$ cat src/rtl/acq_sequencer.sv
// acq_sequencer: scans enabled mux channels, settles, converts, reads the ADC over SPI and streams tagged samples.
// Optional ACQ_OVERRANGE_EN adds sample_ovr and sticky per-channel ovr_chn_flags.
module acq_sequencer #(
   parameter int NUM_CHN       = 8,
   parameter int CHN_W         = 3,
   parameter int ADC_BITS      = 16,
   parameter int SCK_DIV       = 2,
   parameter int SETTLE_CYCLES = 16,
   parameter int CNV_CYCLES    = 2,
   parameter int BUSY_TIMEOUT  = 255
) (
   input  logic                clk,
   input  logic                rst,
   input  logic                start,
   input  logic [NUM_CHN-1:0]  chn_mask,
   output logic                scan_active,
   output logic                scan_done,
   output logic                timeout_err,
   output logic                adc_cnv,
   input  logic                adc_busy,
   input  logic                adc_miso,
   output logic                adc_sck,
   output logic [CHN_W-1:0]    analog_mux_chn,
   output logic [ADC_BITS-1:0] sample_data,
   output logic [CHN_W-1:0]    sample_chn,
   output logic                sample_valid,
   input  logic                sample_ready
`ifdef ACQ_OVERRANGE_EN
   ,
   output logic                sample_ovr,
   output logic [NUM_CHN-1:0]  ovr_chn_flags
`endif
);
   localparam int CNT_W = 16;
   localparam int BIT_W = $clog2(ADC_BITS);
   typedef enum logic [2:0] {IDLE, SETTLE, CONVERT, WAIT_BUSY, READ, OUTPUT, NEXT, DONE} state_t;
   state_t              state_q, state_d;
   logic [CNT_W-1:0]    cnt_q, cnt_d;
   logic [BIT_W-1:0]    bit_q, bit_d;
   logic                sck_q, sck_d;
   logic [NUM_CHN-1:0]  mask_q, mask_d;
   logic [CHN_W-1:0]    chn_q, chn_d;
   logic [ADC_BITS-1:0] data_q, data_d;
   logic                terr_q, terr_d;
   logic [CHN_W:0]      fst, nxt;
   // Lowest enabled channel at or above lo; MSB flags that one exists.
   function automatic logic [CHN_W:0] first_from(input logic [NUM_CHN-1:0] m, input int lo);
      logic [CHN_W:0] r;
      r = '0;
      for (int i = NUM_CHN - 1; i >= 0; i--)
         if (m[i] && i >= lo) r = {1'b1, CHN_W'(i)};
      return r;
   endfunction
   assign fst = first_from(chn_mask, 0);
   assign nxt = first_from(mask_q, int'(chn_q) + 1);
   always_comb begin
      state_d = state_q;
      cnt_d   = cnt_q;
      bit_d   = bit_q;
      sck_d   = sck_q;
      mask_d  = mask_q;
      chn_d   = chn_q;
      data_d  = data_q;
      terr_d  = terr_q;
      case (state_q)
         IDLE: if (start) begin
            mask_d  = chn_mask;
            terr_d  = 1'b0;
            cnt_d   = '0;
            chn_d   = fst[CHN_W] ? fst[CHN_W-1:0] : chn_q;
            state_d = fst[CHN_W] ? SETTLE : DONE;
         end
         SETTLE: begin
            cnt_d   = (cnt_q == CNT_W'(SETTLE_CYCLES - 1)) ? '0 : cnt_q + CNT_W'(1);
            state_d = (cnt_q == CNT_W'(SETTLE_CYCLES - 1)) ? CONVERT : SETTLE;
         end
         CONVERT: begin
            cnt_d   = (cnt_q == CNT_W'(CNV_CYCLES - 1)) ? '0 : cnt_q + CNT_W'(1);
            state_d = (cnt_q == CNT_W'(CNV_CYCLES - 1)) ? WAIT_BUSY : CONVERT;
         end
         WAIT_BUSY: begin
            cnt_d = cnt_q + CNT_W'(1);
            // busy is not yet valid on the first cycle after the conversion pulse
            if (cnt_q != '0 && !adc_busy) begin
               cnt_d   = '0;
               bit_d   = '0;
               state_d = READ;
            end else if (cnt_q == CNT_W'(BUSY_TIMEOUT - 1)) begin
               cnt_d   = '0;
               terr_d  = 1'b1;
               data_d  = '0;
               state_d = OUTPUT;
            end
         end
         READ: begin
            cnt_d = cnt_q + CNT_W'(1);
            if (cnt_q == CNT_W'(SCK_DIV - 1)) begin
               cnt_d = '0;
               sck_d = !sck_q;
               if (!sck_q) data_d = {data_q[ADC_BITS-2:0], adc_miso};
               else if (bit_q == BIT_W'(ADC_BITS - 1)) state_d = OUTPUT;
               else bit_d = bit_q + BIT_W'(1);
            end
         end
         OUTPUT: state_d = sample_ready ? NEXT : OUTPUT;
         NEXT: begin
            cnt_d   = '0;
            chn_d   = nxt[CHN_W] ? nxt[CHN_W-1:0] : chn_q;
            state_d = nxt[CHN_W] ? SETTLE : DONE;
         end
         DONE: state_d = IDLE;
         default: state_d = IDLE;
      endcase
   end
   always_ff @(posedge clk) begin
      if (rst) begin
         state_q <= IDLE;
         cnt_q   <= '0;
         bit_q   <= '0;
         sck_q   <= 1'b0;
         mask_q  <= '0;
         chn_q   <= '0;
         data_q  <= '0;
         terr_q  <= 1'b0;
      end else begin
         state_q <= state_d;
         cnt_q   <= cnt_d;
         bit_q   <= bit_d;
         sck_q   <= sck_d;
         mask_q  <= mask_d;
         chn_q   <= chn_d;
         data_q  <= data_d;
         terr_q  <= terr_d;
      end
   end
   assign scan_active    = state_q != IDLE;
   assign scan_done      = state_q == DONE;
   assign timeout_err    = terr_q;
   assign adc_cnv        = state_q == CONVERT;
   assign adc_sck        = sck_q;
   assign analog_mux_chn = chn_q;
   assign sample_data    = data_q;
   assign sample_chn     = chn_q;
   assign sample_valid   = state_q == OUTPUT;
`ifdef ACQ_OVERRANGE_EN
   logic [NUM_CHN-1:0] flags_q, flags_d;
   // A timed-out sample reads as zero, so the all-zeros test also covers timeouts.
   assign sample_ovr    = sample_valid & (&data_q | ~|data_q);
   assign flags_d       = (state_q == IDLE && start) ? '0 : flags_q | ({{(NUM_CHN-1){1'b0}}, sample_ovr} << chn_q);
   assign ovr_chn_flags = flags_q;
   always_ff @(posedge clk) flags_q <= rst ? '0 : flags_d;
`endif
endmodule

$ cat config.mk
export PLATFORM = asap7
export DESIGN_NAME = acq_sequencer
export DESIGN_NICKNAME = d
export VERILOG_FILES = /design/src/rtl/acq_sequencer.sv
export SDC_FILE = /design/constraint.sdc
export NUM_CORES = 1
export LEC_CHECK = 0
export ABC_CLOCK_PERIOD_IN_PS = 270
export BUFFER_PORTS_ARGS = -buffer_cell BUFx4_ASAP7_75t_R
export CAP_MARGIN = 10
export CORE_MARGIN = 1
export CORE_UTILIZATION = 40
export CORNER = BC
export DETAILED_ROUTE_END_ITERATION = 8
export HOLD_SLACK_MARGIN = 5.0
export PLACE_DENSITY = 0.71
export REMOVE_ABC_BUFFERS = 1
export SETUP_SLACK_MARGIN = 10.0
export SLEW_MARGIN = 5
export SYNTH_ARGS = -nofsm -noshare
export SYNTH_HDL_FRONTEND = slang
export SYNTH_SLANG_ARGS = --single-unit
$ cat constraint.sdc
# times in ps, capacitances in fF
create_clock -name clk -period 270 [get_ports clk]
set_input_delay 13.5 -clock clk [delete_from_list [all_inputs] [get_ports clk]]
set_output_delay 13.5 -clock clk [all_outputs]
set_load 1 [all_outputs]
==> results.cfg, run 1 <==
[setup_path]
critPathLaunchType = register
crit_required_ps = 305
r2r_cells = 6
reg2reg_to = cnt_q[15]
crit_type = register to register
arrival_ps = 281
rrSetupSlack_ps = 24
r2r-start = state_q[0]
end_kind = register
path_max_fanout = 9

[routing]
first_pass_iters = 3
vias_per_cell = 7.02
finalWirelength_um = 812
vias = 3220
wl_per_cell_um = 1.77
drc_errors = 0
drtAntennaViolNets = 0
routed-wl-m3_um = 423
wl_m2_um = 294
wl_m4_um = 49
drt_iter0_drc = 69

[hold_path]
hp-class = input port to register
min_from = chn_mask[4]
min_to = mask_q[4]
hold_path_depth = 3

[layout]
utilization_pct = 47.6
area_delta_synth_final_pct = 15.5
antenna_cells = 0
drive_gt1_share_pct = 28.6
fillers = 527
nets = 399

[sta]
slew_violations = 0
post-route-period-util_pct = 91.3
slew_headroom_pct = 65.9
hold_ws_ps = 7.90
finalSetupViolCount = 0
clock.fmax_ghz = 4.06
period_minus_slack_ps = 246
grt_setup_unrepaired = false
skew_ps = 4.41
hold_viol_final = 0
tightest_slew_ps = 109

[floorplan]
core-area_um2 = 102
die_area_um2 = 150
rows = 37
initial_core_util_pct = 41.3
die_h_um = 12.3
ios = 42
die_w_um = 12.3

[yosys]
synth_top_cell_by_area = DFFHQNx1
synth_top_flop_cell = DFFHQNx1
syn-cell-area_um2 = 42.1
ys_seq_area_share_pct = 35.4
synth.most_common_cell = DFFHQNx1
ys_seq_elements = 51
synthTopCellsByCount = DFFHQNx1 (51), INVx1 (41), AO21x1 (34)
ys_top_cells_by_area = DFFHQNx1 (35%), AO21x1 (7.1%), NOR2x1 (6.7%), AND5x1 (5.3%), INVx1 (4.3%)
synth_top_cell_area_share_pct = 35.4
avgSynthCellArea_um2 = 0.122
postSynthCellCount = 344
synth_cell_types = 33
async_flop_share_pct = 0
yosys_warnings = 1

[global_routing]
grt_max_degree = 26
grt_pass1_wl_um = 1340
grt_overflow = 0
grt_usage_pct = 6.72
grt_pass1_vias = 3077

[clocking]
insertion_delay_ps = 42
cts_max_level = 2
numClockSinks = 51
cts.clk_slew.worst_paths_ps = 33
tritoncts = built
cts_max_path_buffers = 2
numCtsBuffers = 5
cts_root_buf = BUFx2

[placed_design]
hpwl_um = 607
io_buffers = 41
gp_congestion = 0.543

[outcome]
status = completed

[job]
drv_cap = 0

[power]
ir_drop_uv = 3070
p_leak_nw = 30.7
p_per_area_nw_per_um2 = 10800
[power by group]
group | switching (W) | internal [W] | total, W
Clock | 0.0000887 | 0.0000595 | 0.000148
Sequential | 0.00000749 | 0.000290 | 0.000297
Combinational | 0.0000411 | 0.0000385 | 0.0000796
Total | 0.000137 | 0.000388 | 0.000525
[worst max-delay path by stage]
stage / from / end / slack [ps] / depth (start not counted)
floorplan: state_q[2] / sample_data[0] / -3 / 6
global placement: state_q[0] / sample_data[15] / 5 / 6
detailed placement: state_q[0] / sample_data[8] / 0.4 / 6
CTS: state_q[0] / sample_data[3] / 19 / 6
global route: state_q[0] / cnt_q[15] / 16 / 6
finish: state_q[0] / cnt_q[15] / 24 / 6
[per-stage QoR]
stage	power, W	cells	TNS [ps]	setup slack (ps)	cell area (µm²)
3_3_place_gp	0.000384	443	0	5.03	47.1
2_1_floorplan	0.000360	321	-52.3	-3.27	40.2
3_5_place_dp	0.000385	443	0	0.357	47.1
5_1_grt	0.000538	459	0	15.5	48.6
6_report	0.000525	459	0	23.5	48.6
4_1_cts	0.000527	459	0	18.9	48.6
[cell families (layout without fill, tap and decap cells)]
| kind of cell | after synthesis | after routing | share of synthesized area (%) |
|---|---|---|---|
| buf+inv | 65 | 106 | 8.91 |
| compound gates | 79 | 79 | 20.0 |
| xor+xnor | 8 | 8 | 3.12 |
| flops | 51 | 51 | 35.4 |
| simple gates | 141 | 141 | 32.6 |
[cell type report]
| type | instances | area, µm² | area share [%] |
|---|---|---|---|
| tap | 74 | 2.16 | 4.44 |
| sequential | 51 | 14.9 | 30.6 |
| inverter | 42 | 1.85 | 3.81 |
| timing repair buffer | 57 | 5.45 | 11.2 |
| multi-input combinational | 228 | 23.5 | 48.4 |
| clock buffer | 7 | 0.714 | 1.47 |
[repair_timing]
item	in CTS	in global routing
hold endpoints to repair	9	0
setup endpoints to repair	16	12
setup buffers	0	0
resized for setup	1	1
hold buffers	9	0
[registers in the layout, indices dropped and copies added (netlist names)]
name and flops:
bit_q 4, mask_q 7, analog_mux_chn 3, timeout_err 1
adc_sck 1, sample_data 16, cnt_q 16, state_q 3
[critical path: stages (launching register included)]
cell and delay (ps):
DFFHQNx1 58, INVx1 34, AO221x1 30, OR5x1 47, OR5x1 40, XNOR2x1 21, NOR2x2 7
[cells in the final DEF, fill, tap and decap left out, types with 2 or more instances in the layout]
cell type	n
AO21x1	33
INVx1	41
AOI211x1	3
OAI21x1	7
OA211x2	13
OR5x1	4
BUFx2	14
AND2x2	7
OR3x1	17
AND5x1	19
AND3x1	11
AOI21x1	2
NAND2x1	17
OA21x2	9
AO32x1	5
OR4x1	8
NOR3x1	4
AND4x1	15
XNOR2x2	6
BUFx4	41
BUFx3	7
XNOR2x1	2
DFFHQNx1	51
OR2x2	4
NOR2x1	32
[routing by layer]
layer  GRT usage (%)  vias up  part of all wire [%]
M7                 0        -                     0
M6                 0        0                     0
M5              2.52        0                   5.4
M4              1.44       52                   6.0
M3              14.5      179                    52
M2              14.1     1684                    36
M1                 -     1305                     -
Power figures use the tool's default switching activity.
==> run 2: changes to the inputs <==
--- a/config.mk
+++ b/config.mk
@@ -5,6 +5,7 @@
 export SDC_FILE = /design/constraint.sdc
 export NUM_CORES = 1
 export LEC_CHECK = 0
+export ABC_AREA = 1
 export ABC_CLOCK_PERIOD_IN_PS = 270
 export BUFFER_PORTS_ARGS = -buffer_cell BUFx4_ASAP7_75t_R
 export CAP_MARGIN = 10
@@ -20,3 +21,4 @@
 export SYNTH_ARGS = -nofsm -noshare
 export SYNTH_HDL_FRONTEND = slang
 export SYNTH_SLANG_ARGS = --single-unit
+export TNS_END_PERCENT = 50
==> results.cfg, run 2 <==
[clocking]
post_cts_resized = 0
numCtsBuffers = 5
cts.clk_slew.worst_paths_ps = 23
cts_root_buf = BUFx4
cts_max_level = 2
insertion_delay_ps = 46
postCtsSetupRepairBufs = 0
tritoncts = built
cts_max_path_buffers = 2
numClockSinks = 51

[setup_path]
crit_required_ps = 307
crit_type = register to register
rrSetupSlack_ps = 38
reg2reg_to = cnt_q[7]
arrival_ps = 269
end_kind = register
path_max_fanout = 11
critPathLaunchType = register
r2r_cells = 9
r2r-start = cnt_q[4]

[sta]
finalSetupViolCount = 0
slew_violations = 0
clock.fmax_ghz = 4.32
grt_setup_unrepaired = false
hold_viol_final = 0
tightest_slew_ps = 73.9
post-route-period-util_pct = 85.8
skew_ps = 4.57
period_minus_slack_ps = 232
slew_headroom_pct = 76.9

[routing]
top_layer_used = M5
routed-wl-m3_um = 426
vias = 3525
first_pass_iters = 4
finalWirelength_um = 882
wl_m2_um = 365
drt_iter0_drc = 93
wl_per_cell_um = 1.54
drtAntennaViolNets = 0
wl_m4_um = 70
vias_per_cell = 6.17
drc_errors = 0

[power]
power.total_w = 0.000607
ir_drop_uv = 4140
p_leak_nw = 37.8
p_per_area_nw_per_um2 = 10000

[layout]
final_common_cell = INVx1
layout_common_cells = INVx1 (71), DFFHQNx1 (51), BUFx4 (46), AOI21x1 (43), NAND2x1 (41)
utilization_pct = 46.5
drive_gt1_share_pct = 31.0
final_area_um2 = 60.6
fillers = 648
area_delta_synth_final_pct = 13.6
antenna_cells = 0
nets = 500
finalNonFillerCells = 571

[hold_path]
min_to = mask_q[3]
hold_path_depth = 3
hp-class = input port to register
min_from = chn_mask[3]

[yosys]
synth_cell_types = 32
synth_compound_area_share_pct = 23.6
postSynthCellCount = 440
synthAdderAreaFrac_pct = 0
ys_top_cells_by_area = DFFHQNx1 (28%), AOI21x1 (9.4%), OAI21x1 (8.7%), NAND3x1 (7.2%), NAND2x1 (6.7%)
synth_top_cell_area_share_pct = 27.9
synth.most_common_cell = INVx1
synth_top_flop_cell = DFFHQNx1
avgSynthCellArea_um2 = 0.121
synthTopCellsByCount = INVx1 (71), DFFHQNx1 (51), AOI21x1 (43)
yosys.area_share.simple_pct = 35.7
synth_comb_area_leader = simple AND/OR/NAND/NOR gates
ys_seq_area_share_pct = 27.9
synth_xor_area_share_pct = 2.70
ys_seq_elements = 51
synth_top_cell_by_area = DFFHQNx1
async_flop_share_pct = 0
yosys_warnings = 1
syn-cell-area_um2 = 53.4

[global_routing]
grt_pass1_wl_um = 1520
grt_usage_pct = 6.26
grt_max_degree = 32
grt_overflow = 0
grt_pass1_vias = 3522

[floorplan]
initial_core_util_pct = 40.9
ios = 42
die_h_um = 13.6
rows = 42
die_area_um2 = 184
core-area_um2 = 130
die_w_um = 13.6

[placed_design]
post-place-cells = 551
gp_congestion = 0.549
hpwl_um = 686
placed_area_um2 = 58.6
io_buffers = 41

[job]
drv_cap = 0

[outcome]
status = completed
## run 2: cell types whose count changed after synthesis, moves of 11 or more
cell,change
AOI21x1,+41
NAND2x1,+23
OR3x1,-17
NOR2x2,+17
OAI21x1,+33
OA211x2,-11
AND4x1,-13
AND5x1,-19
AND2x2,+17
INVx1,+30
NAND3x1,+24
AO21x1,-21
## run 2: logic make-up after synthesis
logic type / count (synthesis)
DFF: 51
and+or+nand+nor: 172
AOI/OAI and AO/OA: 112
buffers and inverters: 96
xor gates and xnor gates: 9
## run 2: worst max-delay path, cell delays in order, from the launching register on
cell	delay, ps
DFFHQNx1	59
NOR2x2	20
NAND2x1	23
NOR2x1	15
AOI21x1	20
INVx3	13
NOR2x2	12
OAI21x1	10
BUFx3	32
NOR2x1	13
## run 2: area by class of cell
class | count | area [µm²] | share of cell area [%]
inverters | 76 | 3.48 | 5.75
multi-input cells | 293 | 33.1 | 54.6
well taps | 84 | 2.45 | 4.04
flip-flops and latches | 51 | 14.9 | 24.5
repair buffers | 59 | 5.58 | 9.21
clock inverters | 1 | 0.102 | 0.168
clock buffers | 7 | 1.06 | 1.76
## run 2: power by group
part           internal [W]  total (W)  leakage [nW]  switching, W
sequential         0.000291   0.000298          8.37    0.00000698
combinational     0.0000414   0.000103          28.4     0.0000613
clock              0.000106   0.000206          1.01      0.000101
## run 2: routing by layer
metal,GRT usage (%),vias to the layer above
M3,12.8,134
M7,0,-
M5,1.32,0
M4,1.72,22
M6,0,0
M1,-,1481
M2,14.5,1888
## run 2: worst max path at each step
stage | slack, ps | end | depth (start not counted) | start
after global routing | 29 | cnt_q[7] | 9 | cnt_q[4]
after CTS | 39 | cnt_q[7] | 9 | cnt_q[4]
after detailed placement | 39 | cnt_q[7] | 9 | cnt_q[4]
final | 38 | cnt_q[7] | 9 | cnt_q[4]
after floorplan | -20 | sample_data[0] | 8 | state_q[1]
after global placement | 42 | sample_data[8] | 8 | state_q[1]
## run 2: stage by stage
stage	hold slack (ps)	setup WS [ps]	TNS, ps
global route	5.63	28.6	0
detailed placement	36.4	38.5	0
floorplan	8.23	-20.1	-321
finish	6.69	38.3	0
CTS	6.32	39.3	0
global placement	36.2	42.0	0
## run 2: repair_timing
action,CTS,global route
setup endpoints to repair,0,0
hold buffers,12,0
endpoints found under the hold margin,30,0
==> run 3: changes to the inputs <==
--- a/config.mk
+++ b/config.mk
@@ -6,15 +6,18 @@
 export NUM_CORES = 1
 export LEC_CHECK = 0
 export ABC_AREA = 1
-export ABC_CLOCK_PERIOD_IN_PS = 270
+export ABC_CLOCK_PERIOD_IN_PS = 290
 export BUFFER_PORTS_ARGS = -buffer_cell BUFx4_ASAP7_75t_R
 export CAP_MARGIN = 10
+export CELL_PAD_IN_SITES_DETAIL_PLACEMENT = 0
+export CELL_PAD_IN_SITES_GLOBAL_PLACEMENT = 2
 export CORE_MARGIN = 1
 export CORE_UTILIZATION = 40
 export CORNER = BC
+export CTS_CLUSTER_SIZE = 25
 export DETAILED_ROUTE_END_ITERATION = 8
 export HOLD_SLACK_MARGIN = 5.0
-export PLACE_DENSITY = 0.71
+export PLACE_DENSITY = 0.95
 export REMOVE_ABC_BUFFERS = 1
 export SETUP_SLACK_MARGIN = 10.0
 export SLEW_MARGIN = 5
==> constraint.sdc (replaced) <==
# times in ps, capacitances in fF
create_clock -name clk -period 290 [get_ports clk]
set_input_delay 14.5 -clock clk [delete_from_list [all_inputs] [get_ports clk]]
set_output_delay 14.5 -clock clk [all_outputs]
set_load 1 [all_outputs]
==> results.cfg, run 3 (synthesis gave the netlist of run 2 again) <==
[sta]
post-route-period-util_pct = 82.6
setup_tns_ps = 0
period_minus_slack_ps = 240
hold_viol_final = 0
slew_headroom_pct = 58.1
skew_ps = 3.75
clock.fmax_ghz = 4.17
tightest_slew_ps = 134
slew_violations = 0
finalSetupViolCount = 0
grt_setup_unrepaired = false

[floorplan]
ios = 42
die_area_um2 = 184
rows = 42
die_w_um = 13.6
core-area_um2 = 130
initial_core_util_pct = 40.9
die_h_um = 13.6

[layout]
fillers = 665
multi_input_area_um2 = 33.1
final_common_cell = INVx1
nets = 500
seqCellArea_um2 = 14.9
layout_common_cells = INVx1 (71), DFFHQNx1 (51), BUFx4 (46), AOI21x1 (43), NAND2x1 (41)
finalNonFillerCells = 571
area_delta_synth_final_pct = 13.7
antenna_cells = 0
final_area_um2 = 60.7
drive_gt1_share_pct = 31.0

[hold_path]
min_to = analog_mux_chn[0]
hold_path_depth = 6
hp-class = input port to register
min_from = chn_mask[0]

[clocking]
cts.clk_slew.worst_paths_ps = 22
cts_root_buf = BUFx4
insertion_delay_ps = 45
numClockSinks = 51
cts_max_level = 2
tritoncts = built
numCtsBuffers = 5
cts_max_path_buffers = 2

[setup_path]
arrival_ps = 273
critPathLaunchType = register
path_max_fanout = 15
crit_required_ps = 323
rrSetupSlack_ps = 50
crit_type = register to register
end_kind = register
r2r_cells = 9
r2r-start = cnt_q[4]
reg2reg_to = cnt_q[1]

[global_routing]
use_m4_pct = 1.94
grt_overflow = 0
grt_pass1_vias = 3388
m2_usage_pct = 15.1
top_usage_layer = M2
grt_usage_pct = 6.34
grt_max_degree = 32
grt_use_m3_pct = 12.3
grt_pass1_wl_um = 1520

[routing]
wl_m4_um = 45
vias_per_cell = 6.05
wl_m2_um = 392
drc_errors = 0
vias = 3456
first_pass_iters = 4
routed-wl-m3_um = 423
wl_per_cell_um = 1.55
drt_iter0_drc = 12
drtAntennaViolNets = 0
finalWirelength_um = 884

[outcome]
status = completed

[power]
ir_drop_uv = 3800
p_leak_nw = 37.9
power.total_w = 0.000564
p_per_area_nw_per_um2 = 9300

[placed_design]
placed_area_um2 = 58.6
post-place-cells = 550
hpwl_um = 705
gp_congestion = 0.542
io_buffers = 41

[job]
drv_cap = 0
run 3: cell count changes in the layout (fill, tap and decap cells not counted):
| cell | delta |
|---|---|
| BUFx3 | -2 |
| BUFx2 | +1 |
| BUFx6f | +1 |
run 3: repair_timing:
action	in CTS	in global routing
gates resized for setup	0	0
setup buffers	0	0
endpoints found under the hold margin	30	1
hold buffers	12	1
run 3: area by class of cell:
cell class	count	share of cell area [%]
clock inverters	1	0.168
well taps	84	4.04
inverters	76	5.74
flip-flops and latches	51	24.5
repair buffers	59	9.27
clock buffers	7	1.75
multi-input cells	293	54.5
run 3: routing by layer:
| metal | up-vias | share of wire, % |
|---|---|---|
| M7 | - | 0 |
| M6 | 0 | 0 |
| M5 | 0 | 2.6 |
| M4 | 29 | 5.1 |
| M3 | 87 | 48 |
| M2 | 1859 | 44 |
| M1 | 1481 | - |
run 3: through the flow:
step | setup WS, ps | hold slack (ps) | util [%]
finish | 50.4 | 7.49 | 46.5
global route | 37.7 | 6.96 | 46.5
CTS | 49.6 | 5.80 | 46.5
detailed placement | 53.7 | 36.5 | 44.9
global placement | 55.4 | 36.0 | 44.9
floorplan | -0.0582 | 9.23 | -
run 3: critical path, stage by stage, from the launching register on:
cell	delay (ps)
DFFHQNx1	59
NOR2x2	19
NAND2x1	24
NOR2x1	16
AOI21x1	20
INVx3	14
NOR2x2	12
OAI21x1	8
BUFx3	37
NOR3x1	13
run 3: worst max path at each step:
stage / slack, ps / startpoint / cells after the start / endpoint
after floorplan: -0.06 / state_q[1] / 8 / sample_data[0]
after global placement: 55 / cnt_q[4] / 9 / cnt_q[7]
after detailed placement: 54 / cnt_q[4] / 9 / cnt_q[7]
after CTS: 50 / cnt_q[4] / 9 / cnt_q[1]
after global routing: 38 / cnt_q[4] / 9 / cnt_q[1]
final: 50 / cnt_q[4] / 9 / cnt_q[1]
run 3: report_power, final:
part,total [W],switching [W],internal (W)
sequential,0.000277,0.00000636,0.000270
combinational,0.0000947,0.0000564,0.0000382
clock,0.000193,0.0000941,0.0000986
